--- src/rtl/mem_access_unit.sv ---
// mem_access_unit: single-request load/store responder for a word-wide synchronous data RAM
module mem_access_unit #(
  parameter int ADDR_WIDTH = 11
) (
  input  logic                  clk,
  input  logic                  rst,
  input  logic                  cpu_req,
  input  logic                  cpu_we,
  input  logic [31:0]           cpu_addr,
  input  logic [31:0]           cpu_wdata,
  input  logic [1:0]            cpu_size,
  input  logic                  cpu_bit_ext,
  output logic [31:0]           cpu_rdata,
  output logic                  cpu_ack,
  output logic                  cpu_err,
  output logic                  busy,
  output logic                  ram_en,
  output logic                  ram_we,
  output logic [ADDR_WIDTH-1:0] ram_addr,
  output logic [31:0]           ram_wdata,
  input  logic [31:0]           ram_rdata
);
  typedef enum logic [2:0] {IDLE, RD_REQ, RD_WAIT, WR, ACK} state_t;
  localparam logic [1:0] SZ_WORD = 2'b00;
  localparam logic [1:0] SZ_HALF = 2'b01;
  localparam logic [1:0] SZ_BYTE = 2'b10;
  state_t      state;
  logic        r_we;
  logic        r_ext;
  logic [1:0]  r_size;
  logic [1:0]  r_off;
  logic [31:0] r_wdata;
  logic        req_err;
  logic        sub_word;
  logic [4:0]  sh;
  logic [7:0]  b_lane;
  logic [15:0] h_lane;
  logic [31:0] load_val;
  logic [31:0] lane_mask;
  logic [31:0] merge_val;
  logic        unused_addr;

  assign unused_addr = ^cpu_addr[31:ADDR_WIDTH+2];

  // request legality plus the lane extract (loads) and lane merge (sub-word stores) from the latched request
  always_comb begin
    req_err   = cpu_size == 2'b11 || (cpu_size == SZ_HALF && cpu_addr[0]) || (cpu_size == SZ_WORD && cpu_addr[1:0] != 2'b00);
    sub_word  = cpu_size != SZ_WORD;
    sh        = {r_off, 3'b000};
    b_lane    = 8'(ram_rdata >> sh);
    h_lane    = r_off[1] ? ram_rdata[31:16] : ram_rdata[15:0];
    load_val  = r_size == SZ_BYTE ? (r_ext ? {24'h0, b_lane} : {{24{b_lane[7]}}, b_lane})
              : r_size == SZ_HALF ? (r_ext ? {16'h0, h_lane} : {{16{h_lane[15]}}, h_lane})
              : ram_rdata;
    lane_mask = (r_size == SZ_BYTE ? 32'h0000_00FF : 32'h0000_FFFF) << sh;
    merge_val = (ram_rdata & ~lane_mask) | ((r_wdata << sh) & lane_mask);
  end

  // sequence one request through the RAM; every output is a register so reset clears them at once
  always_ff @(posedge clk or posedge rst) begin
    if (rst) begin
      state     <= IDLE;
      r_we      <= 1'b0;
      r_ext     <= 1'b0;
      r_size    <= SZ_WORD;
      r_off     <= 2'b00;
      r_wdata   <= '0;
      cpu_rdata <= '0;
      cpu_ack   <= 1'b0;
      cpu_err   <= 1'b0;
      busy      <= 1'b0;
      ram_en    <= 1'b0;
      ram_we    <= 1'b0;
      ram_addr  <= '0;
      ram_wdata <= '0;
    end else begin
      case (state)
        IDLE: if (cpu_req) begin
          r_we     <= cpu_we;
          r_ext    <= cpu_bit_ext;
          r_size   <= cpu_size;
          r_off    <= cpu_addr[1:0];
          r_wdata  <= cpu_wdata;
          ram_addr <= cpu_addr[ADDR_WIDTH+1:2];
          busy     <= 1'b1;
          if (req_err) begin
            state     <= ACK;
            cpu_ack   <= 1'b1;
            cpu_err   <= 1'b1;
            cpu_rdata <= '0;
          end else if (cpu_we && !sub_word) begin
            state     <= WR;
            ram_en    <= 1'b1;
            ram_we    <= 1'b1;
            ram_wdata <= cpu_wdata;
          end else begin
            state  <= RD_REQ;
            ram_en <= 1'b1;
            ram_we <= 1'b0;
          end
        end
        RD_REQ: begin
          state  <= RD_WAIT;
          ram_en <= 1'b0;
        end
        RD_WAIT: if (r_we) begin
          state     <= WR;
          ram_en    <= 1'b1;
          ram_we    <= 1'b1;
          ram_wdata <= merge_val;
        end else begin
          state     <= ACK;
          cpu_ack   <= 1'b1;
          cpu_rdata <= load_val;
        end
        WR: begin
          state     <= ACK;
          ram_en    <= 1'b0;
          ram_we    <= 1'b0;
          cpu_ack   <= 1'b1;
          cpu_rdata <= '0;
        end
        ACK: begin
          state     <= IDLE;
          cpu_ack   <= 1'b0;
          cpu_err   <= 1'b0;
          busy      <= 1'b0;
          cpu_rdata <= '0;
        end
        default: state <= IDLE;
      endcase
    end
  end
endmodule

--- config.mk ---
export PLATFORM = ihp-sg13g2
export DESIGN_NAME = mem_access_unit
export DESIGN_NICKNAME = d
export VERILOG_FILES = /design/src/rtl/mem_access_unit.sv
export SDC_FILE = /design/constraint.sdc
export NUM_CORES = 1
export LEC_CHECK = 0
export ABC_CLOCK_PERIOD_IN_PS = 2750
export BUFFER_PORTS_ARGS = -buffer_cell sg13g2_buf_2
export CORE_UTILIZATION = 45
export CTS_BUF_LIST = sg13g2_buf_8 sg13g2_buf_16
export DETAILED_ROUTE_END_ITERATION = 8
export GPL_ROUTABILITY_DRIVEN = 0
export PLACE_DENSITY = 0.74
export SYNTH_ARGS = -nofsm -noshare
export SYNTH_HDL_FRONTEND = slang
export SYNTH_SLANG_ARGS = --single-unit
--- constraint.sdc ---
create_clock -name clk -period 2.75 [get_ports clk]
set_clock_uncertainty 0.05 [all_clocks]
set_input_delay 0.55 -clock clk [delete_from_list [all_inputs] [get_ports clk]]
set_output_delay 0.55 -clock clk [all_outputs]
set_load 0.1 [all_outputs]
After elaboration in Yosys (flattened, before gate mapping)
Cells that the tools add are included.
Word-level totals
  output and inout bits: 80
  register bits after elaboration: 121
  logic and storage cells: 96
  bits of input ports: 103
Operators by class
  equal/unequal tests: 14
  mux-type cells: 35
  reduce and logical (&&, ||, !) cells: 26
  bitwise operators: 4
  shifts and indexed selects: 3
Operator list (number)
  32-bit 2-to-1 mux: 11
  32-bit case mux with 3 select lines: 1
  32-bit AND: 2
  32-bit case mux with 2 select lines: 1
  16-bit 2-to-1 mux: 2
  32-bit NOT: 1
  32-bit bitwise OR: 1
  16-bit by 5-bit << shifter with 32-bit output: 1
  32-bit by 5-bit << shifter with 32-bit output: 1
  32-bit by 5-bit right shift with 8-bit output: 1
  4-bit AND reduction: 4
  2-bit inequality test (second input constant): 6
  3-bit case mux with 4 select lines: 1
  1-bit 2-to-1 mux: 10
  3-bit 2-to-1 mux: 3
  3-bit nonzero test: 3
  2-bit nonzero test: 4
  3-bit by 2-bit equality test with 1-bit output (second input constant): 2
  1-bit case mux with 3 select lines: 2
  5-bit AND reduction: 1
  2-bit by 1-bit equality test with 1-bit output (second input constant): 2
  2-bit equality test (second input constant): 2
  1-bit case mux with 2 select lines: 2
  1-bit case mux with 4 select lines: 1
  other kinds (12): 17

Depth between registers and ports, before layout
Gate-level depths: netlist of run 1.
  depth in word-level cells: 8
  gate-level depth with buffers: 9
  depth with buffers taken out: 5

Least setup slack after synthesis of run 1
Ideal clock, no wire load.
  path kind: in2reg
  start point: in cpu_size[0]
  end point: reg ram_wdata[10]
  arrival time: 1.281 ns
  stages on the path: 7
  setup time: 0.124 ns
  data required time: 2.576 ns
  path buffers: 2
  slack: 1.295 ns
  cells stage by stage: nand2b_1 -> a22oi_1 -> o21ai_1 -> nand3_1 -> buf_8 -> buf_16 -> mux2_1
On the way
  word-level cells in the longest chain between the ends: 6
  elaborated cells on any way between the ends: 13
  classes of those cells: eq/ne: 4; reduce/logical: 9
RTL lines
  start, declared: line 11  | input logic [1:0] cpu_size,
  2-bit by 1-bit equality test with 1-bit output: line 47  | req_err = cpu_size == 2'b11 || (cpu_size == SZ_HALF && cpu_addr[0]) || (cpu_size == SZ_WORD && cpu_addr[1:0] ! ...
  1-bit logical AND: line 47
  1-bit logical OR (2 in series): line 47
  2-bit inequality test (no source line)
  5-bit AND reduction (no source line) (*)
  end signal, assigned: line 95  | ram_wdata <= cpu_wdata;
  end signal, assigned: line 110  | ram_wdata <= merge_val;
  end, declared: line 20  | output logic [31:0] ram_wdata,
Mark *: on every way between the ends. The rest lies on a longest branch, timed or not.
A chain may end at the register's enable or synchronous reset.

Final worst setup path of run 1
  start point: reg r_off[0]
  end point: reg ram_wdata[23]
On the way
  word-level cells in the longest chain between the ends: 6
  elaborated cells on any way between the ends: 8
  classes of those cells: shift: 2; mux: 2; bitwise: 4
RTL lines
  start, declared: line 31  | logic [1:0] r_off;
  start signal, assigned: line 82  | r_off <= cpu_addr[1:0];
  16-bit by 5-bit << shifter with 32-bit output: line 55  | lane_mask = (r_size == SZ_BYTE ? 32'h0000_00FF : 32'h0000_FFFF) << sh;
  32-bit NOT: line 56  | merge_val = (ram_rdata & ~lane_mask) | ((r_wdata << sh) & lane_mask);
  32-bit AND: line 56
  32-bit bitwise OR (*): line 56
  32-bit 2-to-1 mux (*): line 106  | RD_WAIT: if (r_we) begin
  32-bit case mux with 2 select lines (*): line 77  | case (state)
Mark *: on every way between the ends. The rest lies on a longest branch, timed or not. The select of a mux whose other input is x is not followed.

==> impl_metrics.py, run 1 <==
metrics = {
    "final_layout": {
        "fill_cells": 1340,
        "final_core_util": 0.5410,
        "nNetsFinal": 900,
        "layout_common_cells": "buf_2, mux2_1, dfrbpq_1, buf_1, a21oi_1",
        "n_antenna_cell": 0,
        "final_common_cell": "buf_2",
        "area_growth_pct": 18.37,
        "final_area_mm2": 0.01312,
        "drive_above_1_share": 0.2444,
    },
    "cts": {
        "cts_root_buf": "buf_8",
        "cts.clk_slew.worst_paths_ps": 30,
        "clock_latency_ps": 300,
        "htreeDepth": 4,
        "cts_tree": "done",
        "postCtsResizedCells": 0,
        "cts_setup_buffers": 0,
        "clock_path_buffers": 2,
        "ctsHoldBuffers": 0,
        "cts_buffers": 17,
        "clock_sinks": 105,
    },
    "timing": {
        "final.setup.worst_slack_ps": 1014,
        "rsz0062_at_grt": "no",
        "holdWs_ps": 234.5,
        "setup_tns_ps": 0,
        "max_clock_freq_ghz": 0.5759,
        "worst_slew_pin_slew_ps": 631.9,
        "hold_viol": 0,
        "setup-violations-final": 0,
        "maxSlewViolCount": 0,
        "period_share": 0.6314,
        "min_period_ps": 1736,
        "fanout_violations": 1,
        "slew_headroom": 0.7480,
    },
    "global_route": {
        "grt_pass1_vias": 5237,
        "grt_pass1_wl_um": 39310,
        "antenna_found_initial": 0,
        "overflow": 0,
        "grt_use_total": 0.09648,
        "grt_max_degree": 17,
    },
    "synth": {
        "synth_warnings": 1,
        "synth.largest_area_cell": "dfrbpq_1",
        "seq_area_frac_synth": 0.4641,
        "ys_seq_elements": 105,
        "yosysTopAreaCellShare": 0.4641,
        "synth_nets": 693,
        "synth_area_leaders": "dfrbpq_1, mux2_1, a21oi_1, o21ai_1, nand2_1",
        "ys_types": 29,
        "synth_area_per_cell_um2": 18.79,
        "synthCells": 590,
        "syn-cell-area_mm2": 0.01108,
    },
    "floorplan": {
        "core_mm2": 0.02425,
        "fp-row-count": 41,
        "die_area_mm2": 0.03684,
        "io_pins": 183,
        "num_tap_cells": 0,
        "die_h_um": 191.9,
        "start_util": 0.4571,
        "dieWidth_um": 191.9,
    },
    "status": {
        "violations": "max-fanout violations",
        "status": "finished with violations",
    },
    "setup_path": {
        "r2r_start": "r_off[0]",
        "rrSetupSlack_ps": 1010,
        "reg2reg_to": "ram_wdata[23]",
        "path_cells": "buf_1 -> buf_1 -> nor2b_1 -> buf_1 -> a221oi_1 -> mux2_1 -> mux2_1",
        "critPathBufInv": 3,
        "ff2ff_path_depth": 7,
        "worstSetupStartpointType": "flip-flop",
        "cpPeakStageDelay_ps": 290,
        "cp_data_required_time_ps": 2880,
        "cpMaxStageDelayCell": "dfrbpq_1",
        "crit_arrival_ps": 1870,
        "crit_path_end_kind": "flip-flop",
        "path_max_fanout": 8,
        "crit_top_cell": "buf_1",
        "cp_top_family": "buffers and inverters",
        "crit_type": "flip-flop to flip-flop",
    },
    "routing": {
        "drtAntennaViolNets": 0,
        "vias": 5030,
        "drt_iter0_drc": 289,
        "first_pass_iters": 4,
        "avgViaCountPerCell": 6.272,
        "avgRoutedWirePerCell_um": 32.89,
        "wl_um": 26370,
        "drc": 0,
    },
    "power": {
        "ir_drop_v": 0.006385,
        "p_per_area_mw_per_mm2": 707.3,
        "p_leak_uw": 0.7831,
    },
    "place": {
        "placed_area_mm2": 0.01233,
        "dpl.hpwl_um": 21820,
        "dp_slack_ps": 758.7,
        "io_buffers": 163,
    },
    "min_path": {
        "holdCritStartpoint": "cpu_rdata[28]",
        "worstHoldEndpoint": "cpu_rdata[28]",
        "hold_depth": 2,
        "min_path_type": "flip-flop to flip-flop",
    },
    "flow_run": {
        "maxCapViolations": 0,
    },
}
[worst reg2reg max path: cells and delay by family, from the launching register on]
| kind | cells | stage delay [ps] |
|---|---|---|
| buffers and inverters | 3 | 640 |
| flip-flops | 1 | 290 |
| multiplexers | 2 | 280 |
| AO/OA/AOI/OAI | 1 | 260 |
| AND/OR/NAND/NOR | 1 | 100 |
[Yosys cell counts]
master / instances
mux2_1: 113
dfrbpq_1: 105
a21oi_1: 62
nand2_1: 47
o21ai_1: 41
inv_1: 35
nor2_1: 28
a21o_1: 18
a221oi_1: 17
buf_2: 15
buf_1: 14
nor3_1: 12
nor2b_1: 11
buf_8: 10
nand3_1: 10
mux4_1: 8
nand2b_1: 8
or2_1: 7
buf_4: 6
buf_16: 5
and2_1: 4
nor3_2: 4
nor2_2: 3
inv_2: 2
a21oi_2: 1
a22oi_1: 1
nand2_2: 1
nand4_1: 1
nor4_2: 1
[final cells by class]
| class | instances | area [um2] | area share |
|---|---|---|---|
| flip-flops and latches | 105 | 5144 | 0.3921 |
| multi-input cells | 398 | 4948 | 0.3771 |
| repair buffers | 238 | 2036 | 0.1552 |
| inverters | 37 | 205.0 | 0.01563 |
| clock buffers | 17 | 749.3 | 0.05712 |
| clock inverters | 7 | 38.10 | 0.002904 |
[metrics by stage]
stage,total power (uW),instances
final,9279,802
after CTS,9321,802
after floorplan,7189,590
after global routing,9689,802
after global placement,7875,778
after detailed placement,7976,778
[worst max path at each step]
stage | cells past startpoint | to | start
after floorplan | 1 | busy | rst
after global placement | 7 | ram_wdata[5] | cpu_size[1]
after detailed placement | 7 | ram_wdata[6] | cpu_size[1]
after CTS | 5 | ram_wdata[25] | r_off[0]
after global routing | 7 | ram_wdata[23] | r_off[0]
final | 7 | ram_wdata[23] | r_off[0]
[cell families (layout without fill, tap and decap cells)]
kind of cell    after synthesis  in the layout  share of synthesized area
buf+inv                      87            299                    0.08954
mux                         121            121                     0.2125
compound gates              140            140                     0.1295
simple gates                137            137                     0.1044
flops                       105            105                     0.4641
[routing by layer]
layer   GRT usage  wire length, um  share of wire
Metal5          0                5        0.00019
Metal4  0.0009697              963          0.037
Metal3     0.1523            11660           0.44
Metal2     0.2418            13750           0.52
[sequential cells by signal, summed over array words and instances, names as in the netlist, 2 cells and up]
signal	count
ram_addr	11
cpu_rdata	32
state	3
r_size	2
r_off	2
ram_wdata	32
r_wdata	16
[report_power, final]
group	total, uW	switching [uW]	internal [uW]
clock	1320	443	879
combinational	4550	3150	1410
sequential	3400	318	3080
total	9280	3910	5370
No activity file was read; power rests on OpenSTA's default activity.
==> run 2: changes to the inputs <==
--- a/config.mk
+++ b/config.mk
@@ -5,13 +5,13 @@
 export SDC_FILE = /design/constraint.sdc
 export NUM_CORES = 1
 export LEC_CHECK = 0
-export ABC_CLOCK_PERIOD_IN_PS = 2750
+export ABC_CLOCK_PERIOD_IN_PS = 1800
 export BUFFER_PORTS_ARGS = -buffer_cell sg13g2_buf_2
 export CORE_UTILIZATION = 45
 export CTS_BUF_LIST = sg13g2_buf_8 sg13g2_buf_16
 export DETAILED_ROUTE_END_ITERATION = 8
 export GPL_ROUTABILITY_DRIVEN = 0
-export PLACE_DENSITY = 0.74
+export PLACE_DENSITY = 0.71
 export SYNTH_ARGS = -nofsm -noshare
 export SYNTH_HDL_FRONTEND = slang
 export SYNTH_SLANG_ARGS = --single-unit
==> constraint.sdc (replaced) <==
create_clock -name clk -period 1.8 [get_ports clk]
set_clock_uncertainty 0.05 [all_clocks]
set_input_delay 0.36 -clock clk [delete_from_list [all_inputs] [get_ports clk]]
set_output_delay 0.36 -clock clk [all_outputs]
set_load 0.1 [all_outputs]
==> impl_metrics.py, run 2 (synthesis results as in run 1) <==
metrics = {
    "global_route": {
        "antenna_found_initial": 0,
        "busiest_layer": "Metal2",
        "grt_use_total": 0.09616,
        "use_metal4": 0.0008485,
        "grt_pass1_wl_um": 39230,
        "grt_max_degree": 17,
        "grt_use_metal2": 0.2353,
        "grt_use_metal3": 0.1564,
        "grt_pass1_vias": 5294,
        "overflow": 0,
    },
    "power": {
        "p_per_area_mw_per_mm2": 1078,
        "ir_drop_v": 0.007031,
        "p_leak_uw": 0.7756,
        "total_power_uw": 14240,
        "p_comb_frac": 0.490,
        "p_sw_frac": 0.4219,
        "p_switching_uw": 6009,
        "power.internal_uw": 8234,
        "clkPwrFrac": 0.143,
        "seq_power_share": 0.366,
    },
    "final_layout": {
        "final_common_cell": "buf_2",
        "fill_cells": 1353,
        "fin_cells": 813,
        "drive_above_1_share": 0.2497,
        "area_growth_pct": 19.20,
        "final_area_mm2": 0.01321,
        "multi_input_area_mm2": 0.004948,
        "nNetsFinal": 911,
        "final_core_util": 0.5448,
        "area.sequential_mm2": 0.005144,
        "top_regs": "cpu_rdata x32, ram_wdata x32, r_wdata x16",
        "n_antenna_cell": 0,
        "layout_common_cells": "buf_2, mux2_1, dfrbpq_1, buf_1, a21oi_1",
    },
    "setup_path": {
        "reg2reg_to": "ram_wdata[26]",
        "path_max_fanout": 8,
        "worstSetupStartpointType": "flip-flop",
        "ff2ff_path_depth": 5,
        "path_cells": "nand2b_1 -> o21ai_1 -> mux2_1 -> mux2_1 -> mux2_1",
        "cpPeakStageDelay_ps": 530,
        "crit_arrival_ps": 1760,
        "cp_data_required_time_ps": 1930,
        "crit_path_end_kind": "flip-flop",
        "crit_top_cell": "mux2_1",
        "rrSetupSlack_ps": 170,
        "crit_type": "flip-flop to flip-flop",
        "cpMaxStageDelayCell": "o21ai_1",
        "r2r_start": "r_size[1]",
    },
    "timing": {
        "setup-violations-final": 0,
        "setup_tns_ps": 0,
        "hold_viol": 0,
        "period_share": 0.9030,
        "max_clock_freq_ghz": 0.6152,
        "rsz0062_at_grt": "no",
        "min_period_ps": 1625,
        "worst_slew_pin_slew_ps": 637.3,
        "fanout_violations": 1,
        "maxSlewViolCount": 0,
        "slew_headroom": 0.7459,
    },
    "min_path": {
        "min_path_type": "primary input to flip-flop",
        "holdCritStartpoint": "cpu_addr[10]",
        "hold_depth": 2,
        "worstHoldEndpoint": "ram_addr[8]",
    },
    "cts": {
        "cts_root_buf": "buf_8",
        "clock_sinks": 105,
        "cts.clk_slew.worst_paths_ps": 30,
        "cts_setup_buffers": 0,
        "cts_buffers": 17,
        "ctsHoldBuffers": 0,
        "htreeDepth": 4,
        "postCtsResizedCells": 0,
        "cts_tree": "done",
        "clock_latency_ps": 310,
        "clock_path_buffers": 2,
    },
    "floorplan": {
        "die_area_mm2": 0.03684,
        "dieWidth_um": 191.9,
        "core_mm2": 0.02425,
        "start_util": 0.4571,
        "fp-row-count": 41,
        "num_tap_cells": 0,
        "io_pins": 183,
        "die_h_um": 191.9,
    },
    "flow_run": {
        "maxCapViolations": 0,
    },
    "status": {
        "status": "finished with violations",
        "violations": "max-fanout violations",
    },
    "place": {
        "placed_area_mm2": 0.01243,
        "dpl.hpwl_um": 21860,
        "io_buffers": 163,
        "placed_cells": 789,
    },
    "routing": {
        "wl_um": 26360,
        "vias": 5110,
        "avgRoutedWirePerCell_um": 32.43,
        "avgViaCountPerCell": 6.285,
        "drtAntennaViolNets": 0,
        "drt_iter0_drc": 256,
        "drc": 0,
        "first_pass_iters": 4,
    },
}
## run 2: worst max path at each step
stage | from | to | slack, ps | cells past startpoint
after global routing | r_size[0] | ram_wdata[31] | 50 | 5
after detailed placement | cpu_size[0] | ram_wdata[20] | 90 | 9
after global placement | r_size[1] | ram_wdata[26] | 210 | 5
after CTS | r_size[1] | ram_wdata[31] | 190 | 5
after floorplan | rst | busy | 260 | 1
final | r_size[1] | ram_wdata[26] | 170 | 5
## run 2: metal layers
layer | vias to the layer above | wire, um
Metal5 | - | 0
Metal2 | 2364 | 13320
Metal3 | 145 | 11970
Metal1 | 2601 | -
Metal4 | 0 | 1081
## run 2: power by group through the flow
stage	clock, uW	sequential (uW)	combinational (uW)
4_1_cts	2070	5230	7010
2_1_floorplan	0	7900	3070
3_3_place_gp	0	5210	6910
6_report	2040	5220	6990
3_5_place_dp	0	5250	6990
5_1_grt	2150	5320	7380
## run 2: critical path, delay by kind of cell (launching register included)
family          cells  cell delay [ps]
compound gates      1              530
flops               1              260
simple gates        1              130
mux                 3              530
## run 2: through the flow
stage	hold WS (ps)	worst slack, ps
after floorplan	259.9	263.3
after global placement	226.1	206.3
after detailed placement	227.8	86.62
after CTS	181.2	189.0
after global routing	147.9	53.07
final	194.9	174.6
## run 2: area by class of cell
| type | instances | area share |
|---|---|---|
| multi-input cells | 398 | 0.3745 |
| clock buffers | 17 | 0.05672 |
| inverters | 37 | 0.01566 |
| clock inverters | 7 | 0.002884 |
| flip-flops and latches | 105 | 0.3893 |
| repair buffers | 249 | 0.1609 |
==> run 3: changes to the inputs <==
--- a/config.mk
+++ b/config.mk
@@ -6,11 +6,12 @@
 export NUM_CORES = 1
 export LEC_CHECK = 0
 export ABC_CLOCK_PERIOD_IN_PS = 1800
-export BUFFER_PORTS_ARGS = -buffer_cell sg13g2_buf_2
+export BUFFER_PORTS_ARGS = -buffer_cell sg13g2_buf_4
 export CORE_UTILIZATION = 45
 export CTS_BUF_LIST = sg13g2_buf_8 sg13g2_buf_16
 export DETAILED_ROUTE_END_ITERATION = 8
 export GPL_ROUTABILITY_DRIVEN = 0
+export MAX_ROUTING_LAYER = Metal4
 export PLACE_DENSITY = 0.71
 export SYNTH_ARGS = -nofsm -noshare
 export SYNTH_HDL_FRONTEND = slang
==> impl_metrics.py, run 3 (synthesis results as in run 1) <==
metrics = {
    "status": {
        "status": "finished with violations",
        "violations": "max-fanout violations",
    },
    "flow_run": {
        "maxCapViolations": 0,
    },
    "cts": {
        "htreeDepth": 4,
        "cts.clk_slew.worst_paths_ps": 30,
        "clock_latency_ps": 310,
        "postCtsResizedCells": 0,
        "cts_tree": "done",
        "ctsHoldBuffers": 0,
        "clock_path_buffers": 2,
        "clock_sinks": 105,
        "cts_buffers": 17,
        "cts_setup_buffers": 0,
        "cts_root_buf": "buf_8",
    },
    "power": {
        "clkPwrFrac": 0.138,
        "seq_power_share": 0.357,
        "p_sw_frac": 0.4099,
        "p_comb_frac": 0.505,
        "power.internal_uw": 8675,
        "p_leak_uw": 0.7510,
        "p_switching_uw": 6026,
        "ir_drop_v": 0.02406,
        "p_per_area_mw_per_mm2": 1042,
    },
    "global_route": {
        "grt_pass1_wl_um": 39300,
        "grt_pass1_vias": 5427,
        "antenna_found_initial": 0,
        "overflow": 0,
        "grt_use_total": 0.1326,
        "grt_max_degree": 17,
    },
    "timing": {
        "period_share": 0.8456,
        "fanout_violations": 1,
        "maxSlewViolCount": 0,
        "worst_slew_pin_slew_ps": 462.1,
        "final.setup.worst_slack_ps": 277.9,
        "slew_headroom": 0.8157,
        "setup_tns_ps": 0,
        "min_period_ps": 1522,
        "hold_viol": 0,
        "setup-violations-final": 0,
        "max_clock_freq_ghz": 0.6570,
        "rsz0062_at_grt": "no",
    },
    "place": {
        "placed_cells": 786,
        "dp_slack_ps": 162.8,
        "io_buffers": 163,
        "dpl.hpwl_um": 21820,
    },
    "routing": {
        "drt_iter0_drc": 297,
        "avgRoutedWirePerCell_um": 32.23,
        "wl_um": 26110,
        "drtAntennaViolNets": 0,
        "drc": 0,
        "first_pass_iters": 4,
        "avgViaCountPerCell": 6.233,
        "vias": 5049,
    },
    "final_layout": {
        "final_common_cell": "buf_4",
        "fin_cells": 810,
        "multi_input_area_mm2": 0.004948,
        "fill_cells": 1267,
        "area_growth_pct": 27.25,
        "n_antenna_cell": 0,
        "top_regs": "cpu_rdata x32, ram_wdata x32, r_wdata x16",
        "area.sequential_mm2": 0.005144,
        "drive_above_1_share": 0.2556,
        "nNetsFinal": 908,
        "layout_common_cells": "buf_4, mux2_1, dfrbpq_1, buf_1, a21oi_1",
    },
    "setup_path": {
        "crit_type": "flip-flop to flip-flop",
        "path_cells": "buf_1 -> nor2b_1 -> a21oi_1 -> buf_1 -> mux2_1 -> mux2_1 -> mux2_1",
        "critPathBufInv": 2,
        "cpPeakStageDelay_ps": 250,
        "cpMaxStageDelayCell": "dfrbpq_1",
        "crit_path_end_kind": "flip-flop",
        "crit_arrival_ps": 1650,
        "cp_data_required_time_ps": 1930,
        "worstSetupStartpointType": "flip-flop",
        "crit_top_cell": "mux2_1",
        "path_max_fanout": 8,
        "cp_top_family": "multiplexers",
    },
    "min_path": {
        "min_path_type": "primary input to flip-flop",
    },
    "floorplan": {
        "num_tap_cells": 0,
        "start_util": 0.4571,
        "core_mm2": 0.02425,
        "dieWidth_um": 191.9,
        "io_pins": 183,
        "fp-row-count": 41,
        "die_h_um": 191.9,
        "die_area_mm2": 0.03684,
    },
}
run 3: power groups by stage:
stage / sequential (uW) / combinational [uW] / clock (uW)
floorplan: 7900 / 3070 / 0
global placement: 5260 / 7340 / 0
detailed placement: 5290 / 7420 / 0
CTS: 5270 / 7450 / 2060
global route: 5360 / 7840 / 2150
finish: 5250 / 7420 / 2030
run 3: worst register-to-register path: stages (launching register included):
cell and delay (ps):
dfrbpq_1 250, buf_1 180, nor2b_1 110, a21oi_1 90
buf_1 250, mux2_1 240, mux2_1 120, mux2_1 110
run 3: area by class of cell:
| type | count | share of cell area |
|---|---|---|
| Multi-Input combinational cell | 398 | 0.3508 |
| Sequential cell | 105 | 0.3647 |
| Inverter | 37 | 0.01466 |
| Timing Repair Buffer | 246 | 0.2140 |
| Clock buffer | 17 | 0.05313 |
| Clock inverter | 7 | 0.002701 |
run 3: per-layer routing:
| layer | global-route usage | routed length, um | vias up |
|---|---|---|---|
| Metal1 | - | - | 2598 |
| Metal2 | 0.2322 | 13370 | 2336 |
| Metal3 | 0.1544 | 11730 | 115 |
| Metal4 | 0.005091 | 1015 | 0 |
| Metal5 | - | 0 | - |
run 3: final timing paths:
check,depth (start not counted),to,start,slack [ps]
min,2,ram_addr[2],cpu_addr[4],200
max reg2reg,7,ram_wdata[10],r_size[0],280
min in group asynchronous,2,cpu_rdata[15],rst,310
max in group asynchronous,4,r_wdata[8],rst,900
min reg2reg,2,cpu_rdata[29],cpu_rdata[29],240
max,7,ram_wdata[10],r_size[0],280
run 3: through the flow:
step | hold WS [ps] | cell area [um2] | utilization | total power, uW
after floorplan | 259.9 | 11090 | - | 10970
after global placement | 230.3 | 13320 | 0.5492 | 12600
after global routing | 145.2 | 14110 | 0.5816 | 15350
final | 195.3 | 14110 | 0.5816 | 14700
after CTS | 183.8 | 14110 | 0.5816 | 14770
after detailed placement | 232.4 | 13320 | 0.5492 | 12710
